==> src/rtl/fifo_rd_framer.sv <==
// fifo_rd_framer: reads a show-ahead FIFO through a 2-entry buffer and frames fixed-length packets.
// Build option: define FIFO_RD_FRAMER_CNT_EN to add the 16-bit completed-packet counter pkt_cnt.
module fifo_rd_framer #(
    parameter int DSIZE   = 8,
    parameter int PKT_LEN = 4
) (
    input  logic             rclk,
    input  logic             rrst_n,
    input  logic             rempty,
    input  logic [DSIZE-1:0] rdata,
    output logic             rout,
    output logic [DSIZE-1:0] m_data,
    output logic             m_valid,
    input  logic             m_ready,
    output logic             m_first,
    output logic             m_last,
    output logic             pkt_busy
`ifdef FIFO_RD_FRAMER_CNT_EN
    ,
    output logic [15:0]      pkt_cnt
`endif
);
    localparam int IW = $clog2(PKT_LEN);

    typedef enum logic {IDLE, BODY} state_t;

    state_t           state;
    logic [DSIZE-1:0] head;
    logic [DSIZE-1:0] tail;
    logic [1:0]       count;
    logic [IW-1:0]    idx;
    logic             push;
    logic             pop;

    // Reading is held off during reset so no word is popped into a buffer that is being cleared.
    assign rout     = rrst_n && !rempty && (count != 2'd2);
    assign push     = rout;
    assign pop      = m_valid && m_ready;
    assign m_valid  = (count != 2'd0);
    assign m_data   = head;
    assign m_first  = (idx == '0);
    assign m_last   = (idx == IW'(PKT_LEN - 1));
    assign pkt_busy = (state == BODY);

    // Two-entry FIFO-ordered buffer: head is the presented word, tail only fills under backpressure.
    always_ff @(posedge rclk or negedge rrst_n) begin
        if (!rrst_n) begin
            head  <= '0;
            tail  <= '0;
            count <= '0;
        end else begin
            if (pop && count == 2'd2)
                head <= tail;
            else if (push && (count == 2'd0 || (pop && count == 2'd1)))
                head <= rdata;
            if (push && !pop && count == 2'd1)
                tail <= rdata;
            count <= count + 2'(push) - 2'(pop);
        end
    end

    // Beat index and framing state advance only on accepted beats, keeping first/last stable under stall.
    always_ff @(posedge rclk or negedge rrst_n) begin
        if (!rrst_n) begin
            idx   <= '0;
            state <= IDLE;
        end else if (pop) begin
            idx   <= m_last ? '0 : idx + IW'(1);
            state <= m_last ? IDLE : BODY;
        end
    end

`ifdef FIFO_RD_FRAMER_CNT_EN
    // Completed-packet counter, wrapping naturally at 16 bits.
    always_ff @(posedge rclk or negedge rrst_n) begin
        if (!rrst_n)
            pkt_cnt <= '0;
        else if (pop && m_last)
            pkt_cnt <= pkt_cnt + 16'd1;
    end
`endif
endmodule

==> config.mk <==
export PLATFORM = asap7
export DESIGN_NAME = fifo_rd_framer
export DESIGN_NICKNAME = d
export VERILOG_FILES = /design/src/rtl/fifo_rd_framer.sv
export SDC_FILE = /design/constraint.sdc
export NUM_CORES = 1
export LEC_CHECK = 0
export BUFFER_PORTS_ARGS = -buffer_cell BUFx2_ASAP7_75t_R
export CORE_MARGIN = 0.5
export CORE_UTILIZATION = 45
export CORNER = BC
export CTS_BUF_LIST = BUFx8_ASAP7_75t_R
export CTS_CLUSTER_DIAMETER = 5
export DETAILED_ROUTE_END_ITERATION = 8
export PLACE_DENSITY = 0.69
export SLEW_MARGIN = 5
export SYNTH_ARGS = -nofsm -noshare
export SYNTH_HDL_FRONTEND = slang
export SYNTH_SLANG_ARGS = --single-unit
==> constraint.sdc <==
# times in ps, capacitances in fF
create_clock -name rclk -period 357 [get_ports rclk]
set_input_delay 17.85 -clock rclk [delete_from_list [all_inputs] [get_ports rclk]]
set_output_delay 17.85 -clock rclk [all_outputs]
set_load 10 [all_outputs]
==> asap7_excerpts/config.mk <==
# From asap7/config.mk (excerpt)
# The design's config.mk overrides what is set with ?=.
export DONT_USE_CELLS          = *x1p*_ASAP7* *xp*_ASAP7*
export DONT_USE_CELLS          += SDF* ICG*
export IO_PLACER_H             ?= M4
export IO_PLACER_V             ?= M5
export PLACE_DENSITY ?= 0.60
export MIN_ROUTING_LAYER       ?= M2
export MIN_CLK_ROUTING_LAYER   ?= M4
export MAX_ROUTING_LAYER       ?= M7
==> asap7_excerpts/tech.lef <==
# From asap7/lef/asap7_tech_1x_201209.lef (excerpt)
LAYER M2
  TYPE ROUTING ;
  DIRECTION HORIZONTAL ;
  WIDTH 0.018 ;
  PITCH 0.045 0.036 ;
END M2
LAYER M3
  TYPE ROUTING ;
  DIRECTION VERTICAL ;
  PITCH 0.036 ;
  WIDTH 0.018 ;
END M3
LAYER M4
  TYPE ROUTING ;
  DIRECTION HORIZONTAL ;
  PITCH 0.048 ;
  WIDTH 0.024 ;
END M4
LAYER M5
  TYPE ROUTING ;
  DIRECTION VERTICAL ;
  PITCH 0.048 ;
  WIDTH 0.024 ;
END M5
LAYER M6
  TYPE ROUTING ;
  DIRECTION HORIZONTAL ;
  PITCH 0.064 ;
  WIDTH 0.032 ;
END M6
LAYER M7
  TYPE ROUTING ;
  DIRECTION VERTICAL ;
  PITCH 0.064 ;
  WIDTH 0.032 ;
  TYPE ROUTING ;
  DIRECTION VERTICAL ;
END M7
# From asap7/lef/asap7sc7p5t_28_R_1x_220121a.lef (excerpt)
SITE asap7sc7p5t
  CLASS CORE ;
  SIZE 0.054 BY 0.270 ;
END asap7sc7p5t
==> asap7_excerpts/setRC.tcl <==
# From asap7/setRC.tcl (excerpt)
# kohm/um and fF/um, for estimates until the routed wires are extracted.
set_layer_rc -layer M2 -resistance 4.62311E-02 -capacitance 1.84542E-01
set_layer_rc -layer M3 -resistance 3.63251E-02 -capacitance 1.53955E-01
set_layer_rc -layer M4 -resistance 2.03083E-02 -capacitance 1.89434E-01
set_layer_rc -layer M5 -resistance 1.93005E-02 -capacitance 1.71593E-01
set_layer_rc -layer M6 -resistance 1.18619E-02 -capacitance 1.76146E-01
set_layer_rc -layer M7 -resistance 1.25311E-02 -capacitance 1.47030E-01
set_wire_rc -signal -resistance 3.23151E-02 -capacitance 1.73323E-01
set_wire_rc -clock -resistance 5.13971E-02 -capacitance 1.44549E-01
==> asap7_excerpts/cells.lib <==
/* An excerpt, not the whole library; the values are those that the flow read. Cells: for some kinds
   of gate, the type with the most instances after synthesis (run 1). It also covers part of the
   worst setup path after synthesis (run 1). Delay tables are given for some arcs of that path, cut
   to the rows and columns near its slews and loads. All files have the units and conditions of the
   first. Everything else is left out. */
/* asap7/lib/NLDM/asap7sc7p5t_INVBUF_RVT_FF_nldm_220122.lib.gz */
library (asap7sc7p5t_INVBUF_RVT_FF_nldm_211120) {
  delay_model : table_lookup;
  capacitive_load_unit (1,ff);
  leakage_power_unit : "1pW";
  time_unit : "1ps";
  voltage_unit : "1V";
  nom_temperature : 0;
  nom_voltage : 0.77;
  operating_conditions (PVT_0P77V_0C) {
    process : 1;
    temperature : 0;
    voltage : 0.77;
  }
  cell (INVx1_ASAP7_75t_R) {
    area : 0.04374;
    leakage_power () {
      value : 32.6162;
    }
    pin (Y) {
      direction : output;
      function : "!A";
    }
    pin (A) {
      direction : input;
      capacitance : 0.683716;
    }
  }
}
/* asap7/lib/NLDM/asap7sc7p5t_SIMPLE_RVT_FF_nldm_211120.lib.gz */
library (asap7sc7p5t_SIMPLE_RVT_FF_nldm_250407) {
  lu_table_template (delay_template_7x7) {
    variable_1 : input_net_transition;
    variable_2 : total_output_net_capacitance;
  }
  cell (NAND2x1_ASAP7_75t_R) {
    area : 0.08748;
    pin (Y) {
      direction : output;
      function : "(!A) + (!B)";
      timing () {
        related_pin : "B";
        timing_sense : negative_unate;
        timing_type : combinational;
        cell_rise (delay_template_7x7) {
          index_1 ("40, 80");
          index_2 ("2.88, 5.76, 11.52");
          values ( \
            "22.7989, 31.8865, 47.2529", \
            "30.6842, 42.7136, 61.0688" \
          );
        }
      }
    }
    pin (A) {
      direction : input;
      capacitance : 1.07898;
    }
    pin (B) {
      direction : input;
      capacitance : 1.08055;
    }
  }
  cell (NOR2x1_ASAP7_75t_R) {
    area : 0.08748;
    cell_leakage_power : 45.8729;
    leakage_power () {
      value : 45.8729;
    }
    pin (Y) {
      direction : output;
      function : "(!A * !B)";
      timing () {
        related_pin : "B";
        timing_sense : negative_unate;
        timing_type : combinational;
        cell_rise (delay_template_7x7) {
          index_1 ("10, 20, 40");
          index_2 ("0.72, 1.44, 2.88");
          values ( \
            "7.35075, 9.4301, 13.2457", \
            "9.11875, 11.9025, 16.3684", \
            "11.4874, 15.1058, 20.9371" \
          );
        }
      }
    }
    pin (A) {
      direction : input;
      capacitance : 1.08944;
    }
    pin (B) {
      direction : input;
      capacitance : 1.10419;
    }
  }
  cell (XNOR2x2_ASAP7_75t_R) {
    area : 0.16038;
    pin (Y) {
      direction : output;
      function : "(A * B) + (!A * !B)";
      timing () {
        related_pin : "B";
        timing_sense : non_unate;
        timing_type : combinational;
        cell_rise (delay_template_7x7) {
          index_1 ("20, 40");
          index_2 ("1.44, 2.88");
          values ( \
            "24.3823, 26.647", \
            "27.984, 30.251" \
          );
        }
      }
    }
    pin (A) {
      direction : input;
      capacitance : 1.08224;
    }
    pin (B) {
      direction : input;
      capacitance : 1.01434;
    }
  }
}
/* asap7/lib/NLDM/asap7sc7p5t_SEQ_RVT_FF_nldm_220123.lib */
library (asap7sc7p5t_SEQ_RVT_FF_nldm_220123) {
  lu_table_template (delay_template_7x7) {
    variable_1 : input_net_transition;
    variable_2 : total_output_net_capacitance;
  }
  cell (DFFASRHQNx1_ASAP7_75t_R) {
    area : 0.37908;
    leakage_power () {
      value : 190.671;
    }
    pin (QN) {
      direction : output;
      function : "IQN";
      timing () {
        related_pin : "CLK";
        timing_sense : non_unate;
        timing_type : rising_edge;
        cell_fall (delay_template_7x7) {
          index_1 ("5, 10");
          index_2 ("2.88, 5.76, 11.52, 23.04");
          values ( \
            "46.7566, 56.3899, 71.9257, 99.6584", \
            "48.2945, 57.9249, 73.4601, 101.169" \
          );
        }
      }
    }
    pin (CLK) {
      direction : input;
      capacitance : 0.503152;
    }
    pin (D) {
      direction : input;
      capacitance : 0.623429;
    }
    pin (RESETN) {
      direction : input;
      capacitance : 0.802909;
    }
    pin (SETN) {
      direction : input;
      capacitance : 1.16446;
    }
    ff (IQN,IQNN) {
      clear : "!SETN";
      clocked_on : "CLK";
      next_state : "!D";
      preset : "!RESETN";
    }
  }
}
After elaboration in Yosys (flattened, before gate mapping)
Index checks and enable logic that the tools add are counted.
{"block": "word_totals", "inputBits": 12, "regBits": 21, "elab_cells": 31}
{"block": "classes", "n_mux": 4, "add_sub_neg": 3, "n_reduce_logical": 15, "eq_ne": 4}
{"operator": "8-bit 2-to-1 mux", "count": 2}
{"operator": "1-bit logical AND", "count": 8}
{"operator": "2-bit == test (second input constant)", "count": 2}
{"operator": "2-bit logical NOT", "count": 2}
{"operator": "2-bit nonzero test", "count": 2}
{"operator": "2-bit by 1-bit adder with 2-bit output", "count": 1}
{"operator": "2-bit by 1-bit adder with 2-bit output (second input constant)", "count": 1}
{"operator": "2-bit by 1-bit == test with 1-bit output (second input constant)", "count": 1}
{"operator": "1-bit logical NOT", "count": 2}
{"operator": "2-bit 2-to-1 mux", "count": 1}
{"operator": "2-bit != test (second input constant)", "count": 1}
{"operator": "2-bit by 1-bit subtractor with 2-bit output", "count": 1}
{"operator": "1-bit logical OR", "count": 1}
{"operator": "1-bit 2-to-1 mux", "count": 1}

Logic depth before layout (Yosys ltp)
Gate-level depths: netlist (run 1).
{"block": "logic_depth", "ltp_word": 7, "mapped_depth": 6, "depth_no_buf": 4}

Worst setup path before layout (run 1)
OpenSTA, ideal clock, no wires.
{"block": "synth_path", "kind": "register -> register", "from": "register count[0]", "to": "register idx[1]", "period_less_slack_ps": 179.8, "setup_slack_ps": 177.2, "setup_ps": 14.7, "t_arrival_ps": 165.1, "stages_incl_launch_ff": 5, "path_cell_list": "DFFASRHQNx1 -> NAND2x1 -> NAND2x1 -> NOR2x1 -> XNOR2x2"}
{"block": "synth_between", "elab_chain_len": 2}
{"item": "from (decl)", "line": "30", "rtl": "logic [1:0] count;"}
{"item": "from (signal assigned)", "line": "58", "rtl": "count <= count + 2'(push) - 2'(pop);"}
{"item": "2-bit nonzero test", "line": "39", "rtl": "assign m_valid = (count != 2'd0);"}
{"item": "named net m_valid", "line": "13", "rtl": "output logic m_valid,"}
{"item": "1-bit logical AND", "line": "38", "rtl": "assign pop = m_valid && m_ready;"}
{"item": "to (signal assigned)", "line": "68", "rtl": "idx <= m_last ? '0 : idx + IW'(1);"}
{"item": "to (decl)", "line": "31", "rtl": "logic [IW-1:0] idx;"}
The timed path passes the listed nets, and every way through them passes these cells.
A chain may end at the register's enable or synchronous reset.

Worst setup path in the final report (run 1)
{"block": "layout_path", "from": "register count[1]", "to": "register tail[3]"}
{"block": "layout_between", "elab_chain_len": 5, "word_cells_on_any_way": 8, "classes_between": "eq/ne: 2; reduce/logical: 6"}
{"item": "2-bit nonzero test", "line": "39"}
{"item": "1-bit logical AND", "line": "38"}
{"item": "1-bit logical NOT", "line": "56", "rtl": "if (push && !pop && count == 2'd1)"}
{"item": "1-bit logical AND", "line": "56"}
{"item": "1-bit logical AND *", "line": "56"}
{"item": "to (signal assigned)", "line": "57", "rtl": "tail <= rdata;"}
{"item": "to (decl)", "line": "29", "rtl": "logic [DSIZE-1:0] tail;"}
Every way passes the cells marked *; elsewhere a longest branch is shown, timed or not.

Use of the excerpt's cells after synthesis (run 1)
{"cell_type": "DFFASRHQNx1", "count": 21, "area_um2": 7.961}
{"cell_type": "INVx1", "count": 16, "area_um2": 0.700}
{"cell_type": "NOR2x1", "count": 12, "area_um2": 1.050}
{"cell_type": "NAND2x1", "count": 11, "area_um2": 0.962}
{"cell_type": "XNOR2x2", "count": 2, "area_um2": 0.321}
{"cell_type": "other types (21)", "count": 34, "area_um2": 4.403}
{"cell_type": "total", "count": 96, "area_um2": 15.396}

Slew, load and delay along the worst setup path after synthesis (run 1)
OpenSTA, ideal clock, no wires.
{"block": "synth_launch", "kind": "register -> register", "launch_clk_at_ps": 0.0}
{"cell_type": "DFFASRHQNx1", "arc": "CLK->QN", "edges": "rise->fall", "input_transition_ps": 0.0, "load_cap_fF": 6.07, "cell_delay_ps": 55.7}
{"cell_type": "NAND2x1", "arc": "B->Y", "edges": "fall->rise", "input_transition_ps": 41.9, "load_cap_fF": 11.08, "cell_delay_ps": 46.7}
{"cell_type": "NAND2x1", "arc": "B->Y", "edges": "rise->fall", "input_transition_ps": 73.0, "load_cap_fF": 3.51, "cell_delay_ps": 23.1}
{"cell_type": "NOR2x1", "arc": "B->Y", "edges": "fall->rise", "input_transition_ps": 31.6, "load_cap_fF": 2.12, "cell_delay_ps": 16.2}
{"cell_type": "XNOR2x2", "arc": "B->Y", "edges": "rise->rise", "input_transition_ps": 21.4, "load_cap_fF": 0.62, "cell_delay_ps": 23.3}
{"block": "synth_capture", "t_arrival_ps": 165.1, "required_time_ps": 342.3, "setup_slack_ps": 177.2}

==> impl_metrics.ini, run 1 <==
[run_status]
outcome = finished, final reports clean

[synthesis]
syn_avg_cell_area_sq_um = 0.160
syn_area_sq_um = 15.4
yosysWarnings = 1
ys_seq_elements = 21
synth_cells = 96
ys_seq_area_share_pct = 51.7
ys_types = 26

[worst_setup_path]
required_ps = 377
cp.arrival_ps = 217
critPathLaunchType = register
critPathKind = register to register
cp-end-kind = register
critPathMaxFanout = 16

[grt]
grt_start_max_net_pins = 25
grt_use_m2_pct = 15.0
grt_remaining_overflow = 0
first_global_vias = 1032
grt.m3_usage_pct = 14.6
busiest_layer = M2
grt_first_pass_wirelength_um = 426
grt_use_total_pct = 7.04
m4_usage_pct = 2.52

[place]
gp_congestion = 0.472
dp_hpwl_um = 181
io_buffers = 24
dp_slack_ps = 150

[clocking]
root_buffer = BUFx8
cts_setup_buffers = 0
clk_latency_ps = 34
numCtsBuffers = 3
ctsHtreeMaxLevel = 1
cts_max_path_buffers = 2
cts_resized = 0
cts.clk_slew.worst_paths_ps = 12
cts.sinks = 21
cts_tree = built

[route]
m4_length_um = 16
post_drt_wl_per_cell_um = 1.27
antenna_left = 0
wl_m2_um = 93
drtPass1Iterations = 2
wl_um = 241
drc = 0
wl_m3_um = 124
viasPerCell = 5.22
vias = 992
drtIter0Drc = 27

[floorplanning]
ios = 25
die_w_um = 6.85
die_y_um = 6.85
rows = 21
die-area_sq_um = 46.9
core_sq_um = 32.8
start_util_pct = 47.0

[layout]
layout_common_cells = 32 x BUFx2, 21 x DFFASRHQNx1, 21 x TIEHIx1
antenna_cells = 0
layout_commonest_cell = BUFx2
nFillCells = 183
final_nets = 161
area_growth_pct = 29.8
drive_gt1_share_pct = 35.8

[pwr]
p_total_w = 0.000491
ir_worst_vdd_v = 0.0121
cellInternalPower_w = 0.000276
power_density_nw_per_um2 = 24600
pwr-share-seq_pct = 38.9
p_leak_nw = 8.75
p_comb_share_pct = 47.3
p_sw_share_pct = 43.8
p_switching_w = 0.000215
clockPowerShare_pct = 13.8

[timing]
finalSetupViolations = 0
fin_tns_setup_ps = 0
drv_slew = 0
layout_min_cycle_time_ps = 196
slew_headroom_pct = 69.5
finalHoldViolCount = 0
tightest_slew_ps = 97.8
grt_setup_unrepaired = no
finalClockSkew_ps = 1.44
fin_crit_sh_pct = 55.0
setup_ws_ps = 161
fmax_mhz = 5090

[worst_hold_path]
hold_class = primary input to register

[flow_run]
cap_viol_max_count = 0
-- path summary, 6_finish.rpt --
check / startpoint / slack, ps / end / cells past startpoint
hold / removal: rdata[3] / 0.08 / m_data[3] / 3
max in group asynchronous: rrst_n / 335 / count[0] / 2
hold reg to reg: pkt_busy / 40 / pkt_busy / 1
setup / recovery: count[1] / 161 / tail[3] / 4
setup reg to reg: count[1] / 161 / tail[3] / 4
min in group asynchronous: rrst_n / 3 / m_data[7] / 2
-- registers in the layout, summed over array words and instances, names as in the netlist --
signal and count:
idx 2, m_data 8, pkt_busy 1, tail 8
count 2
-- cells by family (layout without fill, tap and decap cells) --
| group | count (synthesis) | in the layout | share of synthesized area, % |
|---|---|---|---|
| simple gates | 31 | 31 | 18.9 |
| flops | 21 | 21 | 51.7 |
| compound gates | 20 | 20 | 18.7 |
| buf+inv | 20 | 52 | 7.29 |
| xor+xnor | 3 | 3 | 3.13 |
| other cells | 1 | 21 | 0.284 |
-- cell type report --
cell class	count	area, sq um	area share [%]
repair buffers	32	2.33	11.7
clock buffers	3	0.525	2.63
tie cells	21	0.919	4.60
inverters	16	0.700	3.50
well taps	42	1.22	6.13
clock inverters	1	0.0583	0.292
flip-flops and latches	21	7.96	39.8
multi-input cells	54	6.27	31.4
-- worst max-delay path, cell delays in order (launching register included) --
cell and delay (ps):
DFFASRHQNx1 56, INVx1 18, OR5x1 69, NAND2x1 20, OA21x2 18
-- layer usage --
metal | vias to the layer above | part of all wire [%]
M7 | - | 0
M6 | 0 | 0
M5 | 0 | 2.5
M4 | 16 | 6.6
M3 | 59 | 51
M2 | 520 | 39
M1 | 397 | -
-- timing repair --
action	4_1_cts	5_1_grt
hold endpoints to repair	28	1
hold buffers	7	1
setup endpoints to repair	0	0
-- cells in the mapped netlist (all sizes together) --
library cell | instances | area, sq um
DFFASRHQN | 21 | 7.96
INV | 16 | 0.700
NOR2 | 13 | 1.20
NAND2 | 11 | 0.962
OA21 | 8 | 0.816
AOI221 | 7 | 1.43
BUF | 4 | 0.423
AND2 | 2 | 0.233
XNOR2 | 2 | 0.321
AND4 | 1 | 0.102
AO21 | 1 | 0.0875
AO221 | 1 | 0.160
AO32 | 1 | 0.117
AOI22 | 1 | 0.146
OA211 | 1 | 0.117
OR2 | 1 | 0.117
OR3 | 1 | 0.0875
OR4 | 1 | 0.102
OR5 | 1 | 0.117
TIEHI | 1 | 0.0437
XOR2 | 1 | 0.160
-- power by group through the flow --
stage	clock, W	combinational (W)	sequential (W)
finish	0.0000677	0.000233	0.000191
global placement	0	0.000229	0.000193
detailed placement	0	0.000231	0.000193
CTS	0.0000687	0.000233	0.000191
floorplan	0	0.000192	0.000189
global route	0.0000710	0.000240	0.000194
-- through the flow --
step                utilization, %  cells  hold WS, ps  cell area [sq um]
floorplan                        -    116        0.947               16.3
global placement              57.5    178         30.1               18.8
detailed placement            57.5    178         31.0               18.8
CTS                           60.8    189       0.0204               19.9
global route                  61.0    190       0.0942               20.0
finish                        61.0    190       0.0776               20.0
No activity file was read; power rests on OpenSTA's default activity.
==> run 2: changes to the inputs <==
Settings changed: PLACE_DENSITY 0.69 to 0.71.
Clock period 357 ps to 170 ps, I/O delays scaled along.
==> impl_metrics.ini, run 2 (synthesis results as in run 1) <==
[route]
drtPass1Iterations = 2
drc = 0
wl_um = 256
post_drt_wl_per_cell_um = 1.29
antenna_left = 0
vias = 1075
viasPerCell = 5.40
drtIter0Drc = 24

[place]
gp_congestion = 0.476
postPlaceCellArea_sq_um = 19.5
dp_hpwl_um = 192
io_buffers = 24

[layout]
layout_common_cells = 34 x BUFx2, 21 x DFFASRHQNx1, 21 x TIEHIx1
antenna_cells = 0
final_area_sq_um = 20.9
drive_gt1_share_pct = 40.8
layout_commonest_cell = BUFx2
fin_util_pct = 63.7
final_nets = 170
area_growth_pct = 35.6

[worst_setup_path]
crit_family = buffers and inverters
path_buf_inv = 3
critPathMaxFanout = 3
cpPeakStageDelay_ps = 43
cp.arrival_ps = 156
required_ps = 162
crit_chain = BUFx3 -> INVx1 -> OA211x2 -> BUFx2
cp-end-kind = primary output
r2r_slack_ps = 12
crit_slowest_cell = DFFASRHQNx1
critPathLaunchType = register
critPathKind = register to primary output

[clocking]
cts.sinks = 21
clk_latency_ps = 34
cts.clk_slew.worst_paths_ps = 12
cts_max_path_buffers = 2
numCtsBuffers = 3
cts_resized = 0
cts_tree = built
ctsHtreeMaxLevel = 1
root_buffer = BUFx8

[timing]
fmax_mhz = 6090
grt_setup_unrepaired = no
finalClockSkew_ps = 1.32
slew_headroom_pct = 82.7
layout_min_cycle_time_ps = 164
tightest_slew_ps = 55.4
fin_tns_setup_ps = 0
fin_crit_sh_pct = 96.6
drv_slew = 0
finalSetupViolations = 0
finalHoldViolCount = 0

[run_status]
outcome = finished, final reports clean

[floorplanning]
die-area_sq_um = 46.9
core_sq_um = 32.8
start_util_pct = 47.0
die_y_um = 6.85
rows = 21
die_w_um = 6.85
ios = 25

[grt]
grt_remaining_overflow = 0
first_global_vias = 1020
grt_use_total_pct = 7.07
grt_first_pass_wirelength_um = 427
grt_start_max_net_pins = 24

[pwr]
ir_worst_vdd_v = 0.0265
p_leak_nw = 9.77
power_density_nw_per_um2 = 50700

[worst_hold_path]
hold_class = primary input to register

[flow_run]
cap_viol_max_count = 0
run 2: final cells by class:
type	count	area (sq um)
repair buffers	41	3.15
multi-input cells	54	6.33
clock buffers	3	0.525
fillers	171	11.9
tie cells	21	0.919
well taps	42	1.22
flip-flops and latches	21	7.96
inverters	16	0.714
clock inverters	1	0.0583
run 2: worst min-delay path, delay by kind of cell:
| family | cells | cell delay, ps |
|---|---|---|
| buf+inv | 2 | 23 |
| compound gates | 1 | 16 |
run 2: where the power goes:
part | switching (W) | total [W] | leakage, nW | internal, W
registers | 0.0000742 | 0.000395 | 2.56 | 0.000321
clock network | 0.0000605 | 0.000143 | 0.489 | 0.0000820
logic | 0.000326 | 0.000520 | 6.72 | 0.000194
total | 0.000461 | 0.00106 | 9.77 | 0.000597
run 2: timing repair:
item	in CTS	in global routing
hold buffers	10	0
hold endpoints to repair	38	0
setup endpoints to repair	1	0
setup buffers	1	0
run 2: metrics by stage:
stage / hold slack (ps) / power (W) / instances / setup WS, ps
finish: 1.36 / 0.00106 / 199 / 5.82
global route: 0.864 / 0.00109 / 199 / 2.63
CTS: 1.40 / 0.00106 / 199 / 5.81
detailed placement: 26.0 / 0.000911 / 184 / 13.9
global placement: 26.1 / 0.000905 / 184 / 16.3
floorplan: -8.40 / 0.000807 / 116 / -0.314
run 2: worst paths after layout:
kind | startpoint | endpoint | cells after the start
min in group asynchronous | rrst_n | m_data[2] | 3
max reg2reg | count[0] | tail[4] | 5
max | count[0] | rout | 4
min | rdata[6] | tail[6] | 3
min reg2reg | pkt_busy | pkt_busy | 1
max in group asynchronous | rrst_n | count[0] | 3
run 2: routing by layer:
layer | routed length (um) | global-route usage [%] | up-vias
M2 | 96 | 15.5 | 582
M1 | - | - | 415
M6 | 0 | 0 | 0
M7 | 0 | 0 | -
M5 | 9 | 2.63 | 0
M4 | 16 | 2.25 | 16
M3 | 133 | 14.4 | 62
